===== config.mk =====
export PLATFORM = ihp-sg13g2
export DESIGN_NAME = fg_burst_waveform_gen
export DESIGN_NICKNAME = d
export VERILOG_FILES = /design/src/rtl/fg_burst_waveform_gen.sv
export SDC_FILE = /design/constraint.sdc
export NUM_CORES = 1
export LEC_CHECK = 0
export BUFFER_PORTS_ARGS = -buffer_cell sg13g2_buf_2
export CAP_MARGIN = 20
export CORE_MARGIN = 22
export CORE_UTILIZATION = 65
export DETAILED_ROUTE_END_ITERATION = 16
export GPL_TIMING_DRIVEN = 0
export PLACE_DENSITY = 0.85
export SETUP_SLACK_MARGIN = 0.1
export SLEW_MARGIN = 30
export SYNTH_ARGS = -nofsm -noshare
export SYNTH_HDL_FRONTEND = slang
export SYNTH_SLANG_ARGS = --single-unit

===== constraint.sdc =====
create_clock -name clk_i -period 16.3 [get_ports clk_i]
set_clock_uncertainty 0.2 [all_clocks]
set_input_delay 2.445 -clock clk_i [delete_from_list [all_inputs] [get_ports clk_i]]
set_output_delay 2.445 -clock clk_i [all_outputs]
set_load 0.01 [all_outputs]

===== src/rtl/fg_burst_waveform_gen.sv =====
// Trapezoid burst waveform generator: internal period counter, shadowed config,
// one-shot/burst/continuous sequencing and offset/invert output mapping.
module fg_burst_waveform_gen #(
  parameter int unsigned COUNTER_BITWIDTH  = 32,
  parameter int unsigned WAVEFORM_BITWIDTH = 16,
  parameter int unsigned BURST_BITWIDTH    = 8
) (
  input  logic                         clk_i,
  input  logic                         rst_i,
  input  logic                         enable_i,
  input  logic                         strb_data_valid_i,
  input  logic                         trigger_i,
  input  logic                         cfg_load_i,
  input  logic [COUNTER_BITWIDTH-1:0]  period_i,
  input  logic [COUNTER_BITWIDTH-1:0]  delay_i,
  input  logic [COUNTER_BITWIDTH-1:0]  on_count_i,
  input  logic [WAVEFORM_BITWIDTH-1:0] k_rise_i,
  input  logic [WAVEFORM_BITWIDTH-1:0] k_fall_i,
  input  logic [WAVEFORM_BITWIDTH-1:0] amplitude_i,
  input  logic [WAVEFORM_BITWIDTH-1:0] offset_i,
  input  logic                         invert_i,
  input  logic [BURST_BITWIDTH-1:0]    burst_count_i,
  output logic [WAVEFORM_BITWIDTH-1:0] out_o,
  output logic                         strb_data_valid_o,
  output logic                         busy_o,
  output logic                         burst_done_o
);

  localparam int unsigned CW = COUNTER_BITWIDTH;
  localparam int unsigned WW = WAVEFORM_BITWIDTH;
  localparam int unsigned BW = BURST_BITWIDTH;

  typedef enum logic [2:0] {
    S_IDLE  = 3'd0,
    S_DELAY = 3'd1,
    S_RISE  = 3'd2,
    S_ON    = 3'd3,
    S_FALL  = 3'd4,
    S_LOW   = 3'd5
  } state_t;

  state_t        state;
  logic [CW-1:0] cnt;
  logic [WW-1:0] val;
  logic [BW-1:0] burst_rem;
  logic          pending;
  logic          strb_d;

  logic [CW-1:0] sh_period;
  logic [CW-1:0] sh_delay;
  logic [CW-1:0] sh_on;
  logic [WW-1:0] sh_k_rise;
  logic [WW-1:0] sh_k_fall;
  logic [WW-1:0] sh_amp;
  logic [WW-1:0] sh_offset;
  logic          sh_invert;
  logic [BW-1:0] sh_burst;

  logic          tick;
  logic          wrap;
  logic          load_shadow;
  logic [WW:0]   rise_sum;
  logic [WW:0]   fall_diff;
  logic [WW:0]   out_sum;
  logic [WW-1:0] rise_val;
  logic [WW-1:0] fall_val;
  logic [WW-1:0] mapped;
  logic [WW-1:0] out_next;

  assign tick        = strb_data_valid_i;
  assign wrap        = (cnt == sh_period);
  assign load_shadow = (state == S_IDLE) || (enable_i && tick && wrap && pending);

  // Step arithmetic one bit wider so carry/borrow drive the clamps.
  always_comb begin
    rise_sum  = {1'b0, val} + {1'b0, sh_k_rise};
    fall_diff = {1'b0, val} - {1'b0, sh_k_fall};
    rise_val  = (rise_sum > {1'b0, sh_amp}) ? sh_amp : rise_sum[WW-1:0];
    fall_val  = fall_diff[WW] ? '0 : fall_diff[WW-1:0];
    mapped    = sh_invert ? (sh_amp - val) : val;
    out_sum   = {1'b0, sh_offset} + {1'b0, mapped};
    out_next  = out_sum[WW] ? '1 : out_sum[WW-1:0];
  end

  // Shadow config: tracks inputs while idle, otherwise only at a pending wrap.
  always_ff @(posedge clk_i or posedge rst_i) begin
    if (rst_i) begin
      sh_period <= '0;
      sh_delay  <= '0;
      sh_on     <= '0;
      sh_k_rise <= '0;
      sh_k_fall <= '0;
      sh_amp    <= '0;
      sh_offset <= '0;
      sh_invert <= 1'b0;
      sh_burst  <= '0;
    end else if (load_shadow) begin
      sh_period <= period_i;
      sh_delay  <= delay_i;
      sh_on     <= on_count_i;
      sh_k_rise <= k_rise_i;
      sh_k_fall <= k_fall_i;
      sh_amp    <= amplitude_i;
      sh_offset <= offset_i;
      sh_invert <= invert_i;
      sh_burst  <= burst_count_i;
    end
  end

  // Sequencer: state, counter, level and burst bookkeeping advance on ticks.
  always_ff @(posedge clk_i or posedge rst_i) begin
    if (rst_i) begin
      state        <= S_IDLE;
      cnt          <= '0;
      val          <= '0;
      burst_rem    <= '0;
      pending      <= 1'b0;
      busy_o       <= 1'b0;
      burst_done_o <= 1'b0;
    end else begin
      burst_done_o <= 1'b0;
      if (!enable_i) begin
        state   <= S_IDLE;
        cnt     <= '0;
        val     <= '0;
        pending <= 1'b0;
        busy_o  <= 1'b0;
      end else if (state == S_IDLE) begin
        cnt     <= '0;
        val     <= '0;
        pending <= 1'b0;
        if (tick && ((sh_burst == '0) || trigger_i)) begin
          state     <= S_DELAY;
          burst_rem <= sh_burst;
          busy_o    <= 1'b1;
        end
      end else begin
        if (tick && wrap) pending <= cfg_load_i;
        else if (cfg_load_i) pending <= 1'b1;

        if (tick) begin
          cnt <= wrap ? '0 : cnt + CW'(1);
          if (wrap) begin
            val   <= '0;
            state <= S_DELAY;
            if (sh_burst != '0) begin
              if (burst_rem <= BW'(1)) begin
                state        <= S_IDLE;
                burst_rem    <= '0;
                busy_o       <= 1'b0;
                burst_done_o <= 1'b1;
              end else begin
                burst_rem <= burst_rem - BW'(1);
              end
            end
          end else begin
            case (state)
              S_DELAY: if (cnt == sh_delay) state <= S_RISE;
              S_RISE: begin
                if (cnt == sh_on) begin
                  state <= S_FALL;
                end else begin
                  val <= rise_val;
                  if (rise_val == sh_amp) state <= S_ON;
                end
              end
              S_ON:    if (cnt == sh_on) state <= S_FALL;
              S_FALL: begin
                val <= fall_val;
                if (fall_val == '0) state <= S_LOW;
              end
              default: ;
            endcase
          end
        end
      end
    end
  end

  // Output mapping and strobe alignment run every clock.
  always_ff @(posedge clk_i or posedge rst_i) begin
    if (rst_i) begin
      out_o             <= '0;
      strb_d            <= 1'b0;
      strb_data_valid_o <= 1'b0;
    end else begin
      out_o             <= out_next;
      strb_d            <= strb_data_valid_i;
      strb_data_valid_o <= strb_d;
    end
  end

endmodule


Word level (Yosys, flattened, before mapping)
Cells that the tools add are included.

word-level totals
  flip-flop bits (word level) = 249
  input port bits = 175
  output and inout bits = 19
  logic and storage cells = 117

cells by class
  add/sub/neg operators = 6
  magnitude comparators = 2
  equality and inequality tests = 22
  mux-type cells = 50
  reduce and logical (&&, ||, !) cells = 18

operators by type and width
  cell                   number
  $mux 16                9
  $mux 32                4
  $eq 32x32->1           3
  $mux 8                 6
  $add 16x16->17         2
  $add 32x1->32 const B  1
  $pmux 16 s2            1
  $mux 3                 10
  $ne 5x5->1 const B     4
  $mux 1                 19
  $gt 17x16->1           1
  $sub 16x16->17         1
  $eq 16x16->1           1
  $logic_not 16->1       1
  $sub 16x16->16         1
  $ne 3x1->1 const B     4
  $pmux 3 s4             1
  $reduce_and 5->1       2
  $le 8x1->1 const B     1
  $logic_not 8->1        1
  $reduce_bool 8->1      1
  $sub 8x1->8 const B    1
  $ne 7x1->1 const B     1
  $reduce_and 7->1       1
  13 further kinds       21

Logic depth before layout (Yosys ltp)
  depth after elaboration = 11
  gate-level depth with buffers = 25
  gate-level depth less buffers = 15

Least setup slack after synthesis
OpenSTA, ideal clock, no wires.

  path type = in2reg
  from = input port enable_i
  to = register val[10]
  library setup time = 128 ps
  data arrival time = 3663 ps
  slack = 12309 ps
  stages = 13
  path through = buf_1 -> nand2_1 -> or2_1 -> buf_2 -> o21ai_1 -> buf_1 -> nor2_1 -> inv_1 -> nor2_1 -> buf_4 -> buf_1 -> a21oi_1 -> o21ai_1

between the ends
  cells in the longest elaborated chain, start to end = 2

RTL lines
  item                                          line  RTL
  from (decl)                                   10    input logic enable_i,
  $ne 5x1->1 (no line) (tied with other cells)  n/a
  $reduce_and 3->1 (no line)                    n/a
  to (signal assigned)                          163   val <= rise_val;
  to (signal assigned)                          169   val <= fall_val;
  to (decl)                                     44    logic [WW-1:0] val;

Several ways; a longest one is shown, not always the timed one.
A chain may end at the register's enable or synchronous reset.

Worst setup path in the final report
Ends and elaborated chain as after synthesis.

==> metrics.txt <==
status complete, no violations; largest family of logic cells by synthesized area simple AND/OR/NAND/NOR gates; xor and xnor area share after synthesis 9.624%; Mapped Cells between 1500 and 2000; DR WL/cell between 30 and 40 um; Core ar. 0.04532 sq mm; RSZ-0062 raised after global routing false; n_diodes 0; via count 15140; Placed Instances around 2200; Final Hold Fails 0; max-fanout violation count 0; sequential share of the synthesized area roughly two fifths; clock slew at reported path FFs 30 ps; Port Buffers 192; Tapcell Cnt 0; Post-Syn Area per Cell ~16 sq um; Metal3 Use GR 22.28%; minimum clock period 4649 ps; crit path DAT 4610 ps; Rel. slew slack 84.95%; Compound-Gate Fraction of Synth Area 11.11%; Die ar. 0.06674 sq mm; share of cells above drive strength 1 15.33%; WL Metal4 slightly below 5 mm; mux cell area share after synthesis between 10% and 20%; WL Metal3 between 30 and 40 mm; Reg2Reg Depth 27; GRT Metal2 Usage 34.81%; # IOs 194; GR Overflow Total 0; Die Width approximately 260 um; number of global-route vias before repair 14630; largest net degree at the start of global routing 9; fin nets between 2000 and 2500; clk root buf buf_8; TNS Setup 0 ps; Max Cap Viol 0; r2r setup slk approximately 12000 ps; final cell count without fillers between 2000 and 2500; HPWL after detailed placement 57.11 mm; Post-Syn Nets 2041; FMAX between 200 and 250 MHz; Cell Rows 56; initial antenna violation count 0; Critical Path RT 16260 ps; vias per std cell 6.825; Yosys reg bits 249; global-route usage over all layers 14.10%; Synth warnings 1; # Post-CTS Setup Buffers 0; drt total wl approximately 72 mm; Worst setup endpoint val[10]; crit path kind primary input to register; worst r2r src val[0]; crit start category primary input; slew at the pin with the worst max-slew slack 377.3 ps; post-route ant nets 0; Cell Area, Synth 0.02987 sq mm; Top Usage Layer GRT Metal2; crit path from enable_i; H-Tree Depth 3; Tcrit/Tclk final 28.52%; Vert. Die Dim 258.4 um; Final setup viols 0; ys flop type dfrbpq_1; Layout area overhead 14.45%; first-pass GRT wire length 108.0 mm; CTS tree done; clock tree buffer depth 3; CTS Buf Count 41; max-slew violations 0; drt first pass iters 7; worst-path maximum fanout 8; min-delay worst type register to register; Starting Density between 60% and 70%; DRC viols 0; simple-gate share of the synthesized area 18.55%; Worst-Skew Late Latency 300 ps; r2r endpoint out_o[11]; critical path endpoint category register; Initial DRC Count around 1200; Layout fillers 1845; Final WS setup 11650 ps; gpl congestion 0.5558; Metal2 Wirelength 35.20 mm; GR Util Metal4 0.7258%; Placement Setup Slack 11400 ps; Netlist cell types 38; clk sink count 249
[worst max-delay path, cell delays in order]
cell	delay, ps
buf_1	70
buf_1	150
nand2_1	90
or2_1	80
buf_2	110
o21ai_1	60
buf_1	190
nor2_1	280
inv_1	100
nor2_1	80
buf_4	120
buf_1	220
buf_1	180
buf_1	220
a21oi_1	110
o21ai_1	100
[cell type report]
cell class	count	area [sq um]	area share [%]
buffer	217	2096	6.131
inverter	68	370.1	1.083
timing repair buffer	309	2600	7.607
clock inverter	1	5.443	0.01593
multi-input combinational	1332	15200	44.47
clock buffer	42	1709	5.001
sequential	249	12200	35.69
[stage by stage]
stage          utilization [%]  instance area (sq um)  hold slack (ps)
3_5_place_dp             71.60                  32450           -15.23
2_1_floorplan                -                  29870           -16.42
5_1_grt                  75.42                  34180            122.6
6_report                 75.42                  34180            112.8
3_3_place_gp             69.75                  31610           -15.01
4_1_cts                  75.42                  34180            109.7
[layer usage]
metal	vias up	share of wire [%]
Metal1	7285	-
Metal2	7086	49
Metal3	742	44
Metal4	25	6.7
Metal5	-	0.27
[how the worst min path moves through the flow]
stage	startpoint	to	slack [ps]	depth (start not counted)
2_1_floorplan	strb_d	strb_data_valid_o	-20	0
3_3_place_gp	strb_d	strb_data_valid_o	-20	0
3_5_place_dp	strb_d	strb_data_valid_o	-20	0
4_1_cts	burst_rem[4]	burst_rem[4]	110	2
5_1_grt	burst_rem[4]	burst_rem[4]	120	2
6_report	burst_rem[6]	burst_rem[6]	110	2
[registers in the layout, summed over array words and instances (netlist names), 3 cells and up]
register,count
sh_period,32
sh_on,32
sh_k_fall,16
sh_burst,8
state,3
burst_rem,8
val,16
sh_amp,16
sh_offset,16
cnt,32
sh_delay,32
sh_k_rise,16
out_o,16
[Yosys cell counts (all sizes together) (29+ instances only)]
cell type / n / area [sq um]
o21ai: 139 / 1261
inv: 68 / 370.1
and2: 32 / 292.1
a22oi: 33 / 358.0
a221oi: 30 / 435.5
a21o: 34 / 431.8
nand3: 57 / 517.1
nor4: 37 / 435.5
nor2: 135 / 994.3
nor2b: 29 / 266.7
nand4: 41 / 446.3
dfrbpq: 249 / 12200
nand2b: 32 / 290.3
xor2: 59 / 856.4
buf: 217 / 2096
a21oi: 90 / 832.8
nand2: 144 / 1081
xnor2: 139 / 2018
mux2: 191 / 3466
nor3: 51 / 506.2
[cells by family (layout without fill, tap and decap cells)]
| kind of cell | after synthesis | count (layout) |
|---|---|---|
| buffers and inverters | 285 | 637 |
| flip-flops | 249 | 249 |
| XOR/XNOR | 198 | 198 |
| multiplexers | 191 | 191 |
| AND/OR/NAND/NOR | 617 | 617 |
| AO/OA/AOI/OAI | 326 | 326 |
[cell usage in the layout, fill, tap and decap left out, drive strengths merged]
master / Yosys / final
and3: 10 / 10
or4: 6 / 6
a22oi: 33 / 33
nand4: 41 / 41
and4: 5 / 5
buf: 217 / 567
inv: 68 / 69
nor2: 135 / 135
xor2: 59 / 59
nor3: 51 / 51
mux2: 191 / 191
nand2b: 32 / 32
nand2: 144 / 144
nand3: 57 / 57
or3: 11 / 11
dfrbpq: 249 / 249
a21o: 34 / 34
a21oi: 90 / 90
o21ai: 139 / 139
dlygate4sd3: 0 / 1
or2: 16 / 16
nor2b: 29 / 29
nand3b: 11 / 11
a221oi: 30 / 30
nor4: 37 / 37
and2: 32 / 32
xnor2: 139 / 139
[what timing repair did]
item                      in CTS  in global routing
gates resized for setup        0                  0
hold endpoints to repair       1                  0
hold buffers                   1                  0
Power is not shown: default switching activity piles up to over one toggle a cycle in this logic, so the estimate is an artifact.
